--- src/rtl/fifo_rd_stream.sv ---
// fifo_rd_stream: read-side consumer for the async FIFO, in the read clock domain.
// Pops FIFO words, absorbs the one-cycle registered read latency, keeps up to
// three words in a small circular buffer and emits them as OUT_BITS-wide beats
// on a valid/ready stream.
// Optional statistics counters are enabled by defining FIFO_RD_STREAM_STATS_EN.
module fifo_rd_stream #(
  parameter int BITS      = 32,
  parameter int OUT_BITS  = 8,
  parameter int LSB_FIRST = 1
) (
  input  logic                rd_clk,
  input  logic                rd_rst_n,
  output logic                fifo_rd_en,
  input  logic [BITS-1:0]     fifo_rd_data,
  input  logic                fifo_rd_empty,
  output logic                m_valid,
  input  logic                m_ready,
  output logic [OUT_BITS-1:0] m_data,
  output logic                m_last_beat
`ifdef FIFO_RD_STREAM_STATS_EN
  ,
  output logic [15:0]         stat_words,
  output logic [15:0]         stat_stall
`endif
);

  localparam int RATIO  = BITS / OUT_BITS;
  localparam int BEAT_W = (RATIO > 1) ? $clog2(RATIO) : 1;
  localparam logic [BEAT_W-1:0] LAST_BEAT = BEAT_W'(RATIO - 1);

  logic [BITS-1:0]   r_buf [3];
  logic [1:0]        r_head;
  logic [1:0]        r_tail;
  logic [1:0]        r_occ;
  logic              r_in_flight;
  logic [BEAT_W-1:0] r_beat;

  logic              w_pop;
  logic              w_cap;
  logic              w_xfer;
  logic              w_drain;
  logic [BITS-1:0]   w_head_word;
  logic [BEAT_W-1:0] w_slice;

  // Pointers live in 0..2 and wrap modulo 3.
  function automatic logic [1:0] ptr_inc(input logic [1:0] p);
    return (p == 2'd2) ? 2'd0 : p + 2'd1;
  endfunction

  // Request a pop only if the word plus any word already in flight still fits;
  // held low while reset is asserted.
  assign fifo_rd_en  = rd_rst_n && (({1'b0, r_occ} + {2'b00, r_in_flight}) < 3'd3);
  assign w_pop       = fifo_rd_en && !fifo_rd_empty;
  assign w_cap       = r_in_flight;

  assign m_valid     = (r_occ != 2'd0);
  assign w_xfer      = m_valid && m_ready;
  assign w_drain     = w_xfer && (r_beat == LAST_BEAT);

  assign w_head_word = r_buf[r_head];
  assign w_slice     = (LSB_FIRST != 0) ? r_beat : (LAST_BEAT - r_beat);
  assign m_data      = OUT_BITS'(w_head_word >> (w_slice * OUT_BITS));
  assign m_last_beat = m_valid && (r_beat == LAST_BEAT);

  // Word storage: the word returned by last cycle's pop lands in the tail slot.
  always_ff @(posedge rd_clk or negedge rd_rst_n) begin
    if (!rd_rst_n) begin
      for (int i = 0; i < 3; i++) r_buf[i] <= '0;
    end else if (w_cap) begin
      r_buf[r_tail] <= fifo_rd_data;
    end
  end

  // Pop tracking, pointers, occupancy and beat position within the head word.
  always_ff @(posedge rd_clk or negedge rd_rst_n) begin
    if (!rd_rst_n) begin
      r_in_flight <= 1'b0;
      r_head      <= 2'd0;
      r_tail      <= 2'd0;
      r_occ       <= 2'd0;
      r_beat      <= '0;
    end else begin
      r_in_flight <= w_pop;
      if (w_cap)   r_tail <= ptr_inc(r_tail);
      if (w_drain) r_head <= ptr_inc(r_head);
      if (w_xfer)  r_beat <= w_drain ? '0 : r_beat + 1'b1;
      case ({w_cap, w_drain})
        2'b10:   r_occ <= r_occ + 2'd1;
        2'b01:   r_occ <= r_occ - 2'd1;
        default: r_occ <= r_occ;
      endcase
    end
  end

`ifdef FIFO_RD_STREAM_STATS_EN
  function automatic logic [15:0] sat_inc16(input logic [15:0] v);
    return (v == 16'hFFFF) ? v : v + 16'd1;
  endfunction

  // Drained-word count wraps; stall-cycle count saturates.
  always_ff @(posedge rd_clk or negedge rd_rst_n) begin
    if (!rd_rst_n) begin
      stat_words <= 16'd0;
      stat_stall <= 16'd0;
    end else begin
      if (w_drain)             stat_words <= stat_words + 16'd1;
      if (m_valid && !m_ready) stat_stall <= sat_inc16(stat_stall);
    end
  end
`endif

endmodule

--- config.mk ---
export PLATFORM = asap7
export DESIGN_NAME = fifo_rd_stream
export DESIGN_NICKNAME = d
export VERILOG_FILES = /design/src/rtl/fifo_rd_stream.sv
export SDC_FILE = /design/constraint.sdc
export NUM_CORES = 1
export LEC_CHECK = 0
export ABC_AREA = 1
export CAP_MARGIN = 15
export CORE_MARGIN = 1.2
export CORE_UTILIZATION = 33
export CORNER = TC
export DETAILED_ROUTE_END_ITERATION = 8
export DONT_BUFFER_PORTS = 1
export SYNTH_ARGS = -nofsm -noshare
export SYNTH_HDL_FRONTEND = slang
export SYNTH_SLANG_ARGS = --single-unit
--- constraint.sdc ---
# times in ps, capacitances in fF
create_clock -name rd_clk -period 800 [get_ports rd_clk]
set_input_delay 240 -clock rd_clk [delete_from_list [all_inputs] [get_ports rd_clk]]
set_output_delay 240 -clock rd_clk [all_outputs]
set_load 10 [all_outputs]
==> results of run 1 <==
cell families after synthesis:
kind of cell              after synthesis
and+or+nand+nor                       225
AOI/OAI and AO/OA                     170
DFF                                   105
buffers and inverters                  71
xor gates and xnor gates                2
other                                   1
placed cells by master, fill, tap and decap left out, types with 3 or more instances in the layout:
| master | n |
|---|---|
| TIEHIx1 | 105 |
| NAND2x1 | 21 |
| OA21x2 | 11 |
| AOI21x1 | 33 |
| NOR3x1 | 12 |
| AO21x2 | 28 |
| BUFx4 | 9 |
| NAND2x2 | 11 |
| INVx3 | 4 |
| DFFASRHQNx1 | 105 |
| OAI21x1 | 17 |
| AND2x2 | 3 |
| BUFx3 | 4 |
| AO21x1 | 73 |
| INVx1 | 28 |
| AOI22x1 | 7 |
| NOR2x1 | 154 |
| OR3x1 | 16 |
| NOR2x2 | 3 |
metrics by stage:
stage | util | total power [mW]
after floorplan | - | 0.747
after CTS | 0.355 | 0.850
after global routing | 0.355 | 0.879
after global placement | 0.348 | 0.759
after detailed placement | 0.348 | 0.759
final | 0.355 | 0.844
critical path, stage by stage, from the launching register on:
cell and delay (ps):
DFFASRHQNx1 136, NAND2x2 87, NOR2x1 27, AOI21x1 19, NAND2x1 13, NAND2x1 16, NAND2x1 38
power breakdown:
| part | internal, mW | leakage (nW) | switching, mW |
|---|---|---|---|
| clock network | 0.0408 | 2.42 | 0.0510 |
| logic | 0.168 | 31.6 | 0.259 |
| registers | 0.255 | 17.5 | 0.0713 |
| total | 0.463 | 51.6 | 0.381 |
sequential cells by signal, summed over array words and instances, names as in the netlist:
name         count
r_beat           2
r_buf           96
r_head           2
r_in_flight      1
r_occ            2
r_tail           2
area by class of cell:
cell class              instances  area (sq um)
fillers                      1271           165
flip-flops and latches        105          39.8
multi-input cells             397          39.4
tie cells                     105          4.59
well taps                     118          3.44
clock buffers                  13          1.68
inverters                      33          1.68
repair buffers                  4         0.350
clock inverters                 3         0.233
worst max-delay path by stage:
| stage | endpoint | cells past startpoint | slack, ps |
|---|---|---|---|
| 6_report | m_data[4] | 6 | 145 |
| 5_1_grt | m_data[4] | 6 | 123 |
| 4_1_cts | m_data[4] | 6 | 141 |
| 3_5_place_dp | m_data[4] | 6 | 220 |
| 3_3_place_gp | fifo_rd_en | 1 | 216 |
| 2_1_floorplan | fifo_rd_en | 2 | 250 |
metal layers:
metal / vias to the layer above / track usage / routed length [um]
M5: 0 / 0.0203 / 78
M1: 1921 / - / -
M2: 2819 / 0.144 / 693
M3: 219 / 0.106 / 722
M6: 0 / 0 / 0
M4: 45 / 0.0215 / 127
M7: - / 0 / 0
synth_stat cells, types with 3 or more instances:
cell | n | area, sq um
AO21x1 | 73 | 6.39
BUFx2 | 3 | 0.219
BUFx3 | 14 | 1.22
BUFx12f | 10 | 2.62
NOR2x1 | 154 | 13.5
NOR2x2 | 3 | 0.437
BUFx6f | 8 | 1.17
AOI21x1 | 33 | 3.85
DFFASRHQNx1 | 105 | 39.8
NAND2x2 | 11 | 1.60
NOR3x1 | 12 | 1.92
BUFx4f | 3 | 0.350
AOI22x1 | 7 | 1.02
AO21x2 | 28 | 2.86
NAND2x1 | 21 | 1.84
OR3x1 | 16 | 1.40
AND2x2 | 3 | 0.262
INVx1 | 28 | 1.22
OAI21x1 | 17 | 1.98
OA21x2 | 11 | 1.12
==> results by group, run 1 <==
STA
  • Rel. slew slack: 0.333
  • Min Hold Slack: 75.2 ps
  • Final Slew Violations: 0
  • Max Clock Freq: 1530 MHz
  • Min Tclk post-route: 655 ps
  • Worst slew pin tran: 213 ps
  • Unrepaired setup endpoints after global routing: no
  • Final setup skew: 4.84 ps
  • Final setup vio count: 0
  • Post-route setup slack: 145 ps
  • Final Cycle Share: 0.819
  • TNS Setup: 0 ps
  • Final hold violations: 0

Placement
  • Pre-CTS WS: 220 ps
  • Post-DP Area: 89.2 sq um
  • Detail Placement HPWL: 1070 um
  • Number of I/O port buffers: 0
  • Final Wtd Congestion: 0.524
  • Placed cells: 762

Floorplan
  • Io pins: 47
  • Initial core utilization: 0.337
  • Rows: 59
  • Die Ht: 18.6 um
  • Chip Width: 18.6 um
  • Core area: 256 sq um
  • Die area: 345 sq um

Critical path
  • CP startpoint: r_head[1]
  • CP Launch Type: flip-flop
  • CP Capture Type: primary output
  • Kind of critical path: reg2out
  • Worst EP required: 560 ps
  • Reg-to-reg endpoint: r_buf[14]
  • Origin of the critical flop-to-flop path: r_in_flight
  • Setup slack, reg-to-reg: 473 ps
  • Arrival @ worst endpoint: 415 ps
  • Worst reg2reg path depth: 4
  • Worst-path maximum fanout: 17

Clock tree
  • CTS H-tree lvls: 3
  • Postcts setup bufs: 0
  • Clock Tree Buf Depth: 2
  • Clock-pin transition on the worst setup and hold timing paths: 29 ps
  • Hold buffer count at CTS: 0
  • TritonCTS clock tree: built
  • CTS sink count: 105
  • CTS Buf Count: 9
  • Clock Latency Late Sink: 68 ps
  • CTS root buf: BUFx4
  • Post-CTS sizing: 0

Detailed routing
  • Routed WL: 1620 um
  • Final antenna-violating net count: 0
  • DR pass1 iterations: 4
  • Vias/cell: 6.43
  • Wire per inst: 2.08 um
  • DR iter-0 viols: 96
  • DRC violations left: 0
  • Vias: 5004

Finish
  • NumNets Final: 691
  • N_diodes: 0
  • Final instance area: 91.1 sq um
  • Share of layout cells above drive strength 1: 0.132
  • Non-Filler Instances: 778
  • Area delta synth->final: 5.40%

Logic synthesis
  • Combinational family with the most area after synthesis: simple AND/OR/NAND/NOR gates
  • Synthesized flop and latch total: 105
  • Primary FF master, synth: DFFASRHQNx1
  • Synthesized area: 86.5 sq um
  • Compound-Gate Fraction of Synth Area: 0.201
  • Synth warnings: 1
  • Async set or reset register ratio after synthesis: 1.00
  • Post-synthesis simple-gate area fraction: 0.251
  • Adder-cell share of the synthesized area: 0
  • Syn avg cell area: 0.151 sq um
  • Sequential share of the synthesized area: 0.460
  • Synthesized instance count: 574
  • Synth cell types: 31
  • XOR/XNOR share of the synthesized area: 0.00371

Power and ir drop
  • P_leak: 51.6 nW
  • Power Density: 9260 nW/um^2
  • Peak VDD IR: 0.00280 V

Hold path
  • Worst Hold End: r_buf[71]
  • Hold path depth: 2
  • Min-delay src: r_buf[71]
  • Hold Path Class: reg2reg

Global route
  • GRT overflow: 0
  • Vias in the first global route: 4583
  • Largest net degree at the start of global routing: 107
  • Tot GR Track Use: 0.0591
  • First-pass GRT wire length: 2560 um

Flow run
  • Max Cap Viol: 0

Status
  • Status: complete, no violations
Power figures use the tool's default switching activity.
==> run 2: changes to the inputs <==
==> constraint.sdc (replaced) <==
# times in ps, capacitances in fF
create_clock -name rd_clk -period 620 [get_ports rd_clk]
set_input_delay 186 -clock rd_clk [delete_from_list [all_inputs] [get_ports rd_clk]]
set_output_delay 186 -clock rd_clk [all_outputs]
set_load 10 [all_outputs]
==> results by group, run 2 (synthesized netlist as in run 1, its figures left out) <==
Placement
  • Post-DP Area: 89.8 sq um (+0.65%)
  • Number of I/O port buffers: 0 (unchanged)
  • Detail Placement HPWL: 1140 um (+6.4%)
  • Final Wtd Congestion: 0.533 (+1.7%)
  • Placed cells: 766 (+0.52%)

Floorplan
  • Initial core utilization: 0.337 (unchanged)
  • Io pins: 47 (unchanged)
  • Chip Width: 18.6 um (unchanged)
  • Rows: 59 (unchanged)
  • Die Ht: 18.6 um (unchanged)
  • Core area: 256 sq um (unchanged)
  • Die area: 345 sq um (unchanged)

Global route
  • Tot GR Track Use: 0.0599 (+0.000839)
  • Largest net degree at the start of global routing: 107 (unchanged)
  • Vias in the first global route: 4525 (-1.3%)
  • First-pass GRT wire length: 2580 um (+0.94%)
  • GRT overflow: 0 (unchanged)

Finish
  • Number of fill cells: 1261 (-0.79%)
  • Largest register by flop count: r_buf
  • NumNets Final: 695 (+0.58%)
  • Max reg flops: 96 (unchanged)
  • Area delta synth->final: 5.72%
  • Final instance area: 91.4 sq um (+0.30%)
  • Non-Filler Instances: 782 (+0.51%)
  • N_diodes: 0 (unchanged)
  • Share of layout cells above drive strength 1: 0.137 (+0.00523)
  • Commonest non-fill, non-tap cells in the layout: NOR2x1, DFFASRHQNx1, TIEHIx1
  • Commonest non-fill, non-tap cell in the layout: NOR2x1

Critical path
  • CP Launch Type: flip-flop
  • Arrival @ worst endpoint: 418 ps (+3 ps)
  • Reg-to-reg endpoint: r_buf[16]
  • CP Capture Type: primary output
  • Kind of critical path: reg2out
  • Setup slack, reg-to-reg: 266 ps (-207 ps)
  • Worst reg2reg path depth: 5 (+1)
  • Origin of the critical flop-to-flop path: r_in_flight
  • Worst EP required: 434 ps (-126 ps)
  • Worst-path maximum fanout: 42 (+25)

Detailed routing
  • Vias/cell: 6.45 (+0.22%)
  • DR pass1 iterations: 4 (unchanged)
  • Routed WL: 1660 um (+2.7%)
  • DR iter-0 viols: 87 (-9.4%)
  • Final antenna-violating net count: 0 (unchanged)
  • DRC violations left: 0 (unchanged)
  • Wire per inst: 2.13 um (+2.1%)
  • Vias: 5041 (+0.74%)

Hold path
  • Hold Path Class: reg2reg
  • Min-delay src: r_buf[74]
  • Hold path depth: 2 (unchanged)
  • Worst Hold End: r_buf[74]

STA
  • Max Clock Freq: 1660 MHz
  • Unrepaired setup endpoints after global routing: no
  • Final setup skew: 4.73 ps (-0.111 ps)
  • Rel. slew slack: 0.166 (-0.167)
  • Final Slew Violations: 0 (unchanged)
  • Min Tclk post-route: 604 ps
  • Final hold violations: 0 (unchanged)
  • Worst slew pin tran: 267 ps (+53.6 ps)
  • TNS Setup: 0 ps (unchanged)
  • Final setup vio count: 0 (unchanged)
  • Final Cycle Share: 0.974

Flow run
  • Max Cap Viol: 0 (unchanged)

Power and ir drop
  • Power Density: 12000 nW/um^2 (+30%)
  • P_leak: 52.0 nW (+0.84%)
  • Peak VDD IR: 0.00506 V (+81%)

Clock tree
  • Clock Tree Buf Depth: 2 (unchanged)
  • CTS root buf: BUFx4
  • Hold buffer count at CTS: 0 (unchanged)
  • CTS sink count: 105 (unchanged)
  • CTS H-tree lvls: 3 (unchanged)
  • Clock-pin transition on the worst setup and hold timing paths: 33 ps (+4 ps)
  • Postcts setup bufs: 0 (unchanged)
  • Clock Latency Late Sink: 68 ps (about the same)
  • TritonCTS clock tree: built
  • Post-CTS sizing: 0 (unchanged)
  • CTS Buf Count: 9 (unchanged)

Status
  • Status: complete, no violations
-- run 2: area by class of cell --
class	instances	area, sq um	share of cell area
flip-flops and latches	105	39.8	0.435
multi-input cells	397	39.4	0.431
tie cells	105	4.59	0.0502
well taps	118	3.44	0.0376
inverters	33	1.68	0.0183
clock buffers	10	1.09	0.0120
repair buffers	8	0.933	0.0102
clock inverters	6	0.510	0.00558
-- run 2: layer usage --
metal  global-route usage  up-vias  routed length (um)  share of wire
M1                      -     1929                   -              -
M6                      0        0                   0              0
M2                  0.143     2881                 697           0.42
M4                 0.0269       38                 145          0.087
M5                0.00982        0                  34          0.020
M3                  0.115      193                 786           0.47
M7                      0        -                   0              0
-- run 2: worst max-delay path by stage --
stage                    from    endpoint  depth (start not counted)
global route        r_head[0]   m_data[0]                          7
detailed placement  r_head[0]   m_data[6]                          7
floorplan            rd_rst_n  fifo_rd_en                          2
global placement    r_head[0]   m_data[6]                          7
finish              r_head[0]   m_data[6]                          7
CTS                 r_head[0]   m_data[6]                          7
-- run 2: where the power goes --
group / total, mW / internal (mW) / switching (mW)
combinational: 0.573 / 0.233 / 0.340
clock: 0.107 / 0.0365 / 0.0701
sequential: 0.419 / 0.328 / 0.0905
-- run 2: through the flow --
step	hold WS (ps)	util	worst slack [ps]	power [mW]
detailed placement	76.3	0.350	106	1.00
global placement	76.2	0.350	106	1.00
global route	78.4	0.357	1.70	1.14
CTS	75.6	0.357	25.7	1.11
floorplan	72.6	-	178	0.964
finish	75.7	0.357	16.1	1.10
-- run 2: critical path, cell delays in order (launching register included) --
cell and delay [ps]:
DFFASRHQNx1 111, INVx5 69, NOR2x2 53, AOI22x1 34, NAND2x2 14, NAND2x2 14, NAND2x1 11, BUFx6f 23
==> run 3: changes to the inputs <==
--- a/config.mk
+++ b/config.mk
@@ -7,11 +7,14 @@
 export LEC_CHECK = 0
 export ABC_AREA = 1
 export CAP_MARGIN = 15
+export CELL_PAD_IN_SITES_DETAIL_PLACEMENT = 1
+export CELL_PAD_IN_SITES_GLOBAL_PLACEMENT = 2
 export CORE_MARGIN = 1.2
 export CORE_UTILIZATION = 33
 export CORNER = TC
 export DETAILED_ROUTE_END_ITERATION = 8
 export DONT_BUFFER_PORTS = 1
+export PLACE_DENSITY_LB_ADDON = 0.1
 export SYNTH_ARGS = -nofsm -noshare
 export SYNTH_HDL_FRONTEND = slang
 export SYNTH_SLANG_ARGS = --single-unit
==> results by group, run 3 (synthesized netlist as in run 1, its figures left out) <==
Floorplan
  • Initial core utilization: 0.337 (unchanged)
  • Core area: 256 sq um (unchanged)
  • Rows: 59 (unchanged)
  • Die Ht: 18.6 um (unchanged)
  • Chip Width: 18.6 um (unchanged)
  • Die area: 345 sq um (unchanged)
  • Io pins: 47 (unchanged)

Finish
  • Max reg flops: 96 (unchanged)
  • Area delta synth->final: 6.17%
  • Share of layout cells above drive strength 1: 0.138 (+0.00130)
  • NumNets Final: 696 (+0.14%)
  • N_diodes: 0 (unchanged)
  • Commonest non-fill, non-tap cells in the layout: NOR2x1, DFFASRHQNx1, TIEHIx1
  • Non-Filler Instances: 783 (+0.13%)
  • Commonest non-fill, non-tap cell in the layout: NOR2x1
  • Largest register by flop count: r_buf

Hold path
  • Min-delay src: r_buf[39]
  • Hold Path Class: reg2reg
  • Hold path depth: 2 (unchanged)
  • Worst Hold End: r_buf[39]

Detailed routing
  • Wire per inst: 2.48 um (+17%)
  • Wl on M2: 809 um (+16%)
  • DR WL M3: 966 um (+23%)
  • Final antenna-violating net count: 0 (unchanged)
  • DR pass1 iterations: 3 (-1)
  • Routed WL: 1940 um (+17%)
  • DRC violations left: 0 (unchanged)
  • Vias: 5208 (+3.3%)
  • DR iter-0 viols: 99 (+14%)
  • Vias/cell: 6.65 (+3.2%)
  • M4 wire len: 104 um (-28%)

Clock tree
  • Clock Latency Late Sink: 70 ps (+3 ps)
  • Clock Tree Buf Depth: 2 (unchanged)
  • Clock-pin transition on the worst setup and hold timing paths: 35 ps (+2 ps)
  • CTS Buf Count: 9 (unchanged)
  • CTS root buf: BUFx4
  • CTS sink count: 105 (unchanged)
  • CTS H-tree lvls: 3 (unchanged)
  • TritonCTS clock tree: built
  • Hold buffer count at CTS: 0 (unchanged)

Flow run
  • Max Cap Viol: 0 (unchanged)

STA
  • Final setup skew: 6.25 ps (+1.53 ps)
  • Final hold violations: 0 (unchanged)
  • Final setup vio count: 0 (unchanged)
  • Min Tclk post-route: 563 ps (-40.6 ps)
  • TNS Setup: 0 ps (unchanged)
  • Max Clock Freq: 1780 MHz (+7.2%)
  • Unrepaired setup endpoints after global routing: no
  • Rel. slew slack: 0.280 (+0.115)
  • Final Slew Violations: 0 (unchanged)
  • Final Cycle Share: 0.909 (-0.0655)
  • Worst slew pin tran: 230 ps (-36.7 ps)

Critical path
  • Kind of critical path: reg2out
  • CP startpoint: r_head[1]
  • Reg-to-reg endpoint: r_buf[18]
  • Arrival @ worst endpoint: 377 ps (-41 ps)
  • CP Capture Type: primary output
  • Worst EP required: 434 ps (about the same)
  • Worst reg2reg path depth: 4 (-1)
  • CP Launch Type: flip-flop
  • Worst-path maximum fanout: 16 (-62%)
  • Setup slack, reg-to-reg: 269 ps (+3 ps)
  • Origin of the critical flop-to-flop path: r_in_flight

Placement
  • Detail Placement HPWL: 1280 um (+12%)
  • Final Wtd Congestion: 0.527 (-1.1%)
  • Placed cells: 766 (unchanged)
  • Number of I/O port buffers: 0 (unchanged)

Global route
  • Tot GR Track Use: 0.0696 (+0.00972)
  • Vias in the first global route: 5043 (+11%)
  • Largest net degree at the start of global routing: 107 (unchanged)
  • GRT overflow: 0 (unchanged)
  • First-pass GRT wire length: 2970 um (+15%)

Power and ir drop
  • P_leak: 52.3 nW (+0.55%)
  • Peak VDD IR: 0.00392 V (-22%)
  • Power Density: 12200 nW/um^2 (+1.4%)

Status
  • Status: complete, no violations
==> run 3: power breakdown <==
| part | total, mW | switching (mW) | internal, mW |
|---|---|---|---|
| logic | 0.586 | 0.352 | 0.235 |
| registers | 0.419 | 0.0903 | 0.328 |
| clock network | 0.114 | 0.0736 | 0.0405 |
==> run 3: per-layer routing <==
metal / track usage / vias to the layer above / part of all wire
M5: 0.0179 / 0 / 0.032
M6: 0 / 0 / 0
M1: - / 1931 / -
M2: 0.158 / 3056 / 0.42
M4: 0.0212 / 43 / 0.054
M7: 0 / - / 0
M3: 0.142 / 178 / 0.50
==> run 3: how the worst max path moves through the flow <==
stage / endpoint
after global placement: m_data[6]
final: m_data[6]
after CTS: m_data[6]
after global routing: m_data[6]
after floorplan: fifo_rd_en
after detailed placement: m_data[6]
==> run 3: layout make-up <==
class / count / area (sq um)
clock buffer: 12 / 1.27
clock inverter: 4 / 0.627
fill: 1450 / 165
inverter: 33 / 1.69
multi-input combinational: 397 / 39.4
sequential: 105 / 39.8
tap: 118 / 3.44
tie: 105 / 4.59
timing repair buffer: 9 / 1.02
==> run 3: through the flow <==
step	hold slack (ps)	instance area [sq um]	utilization	setup slack, ps	total power [mW]
after floorplan	72.6	91.0	-	178	0.964
after global placement	77.3	89.8	0.350	94.7	1.01
after detailed placement	76.5	89.8	0.350	91.2	1.02
after CTS	76.3	91.7	0.358	9.08	1.13
after global routing	78.7	91.8	0.358	39.4	1.17
final	76.1	91.8	0.358	56.7	1.12
==> run 3: worst max-delay path: stages (launching register included) <==
cell	delay (ps)
DFFASRHQNx1	95
BUFx3	61
NOR2x2	46
AOI22x1	33
NAND2x2	14
NAND2x2	15
NAND2x1	12
BUFx6f	23
==> run 3: repair_timing <==
item | CTS | global route
resized for setup | 0 | 1
setup buffers | 0 | 1
endpoints found under the setup margin | 0 | 8
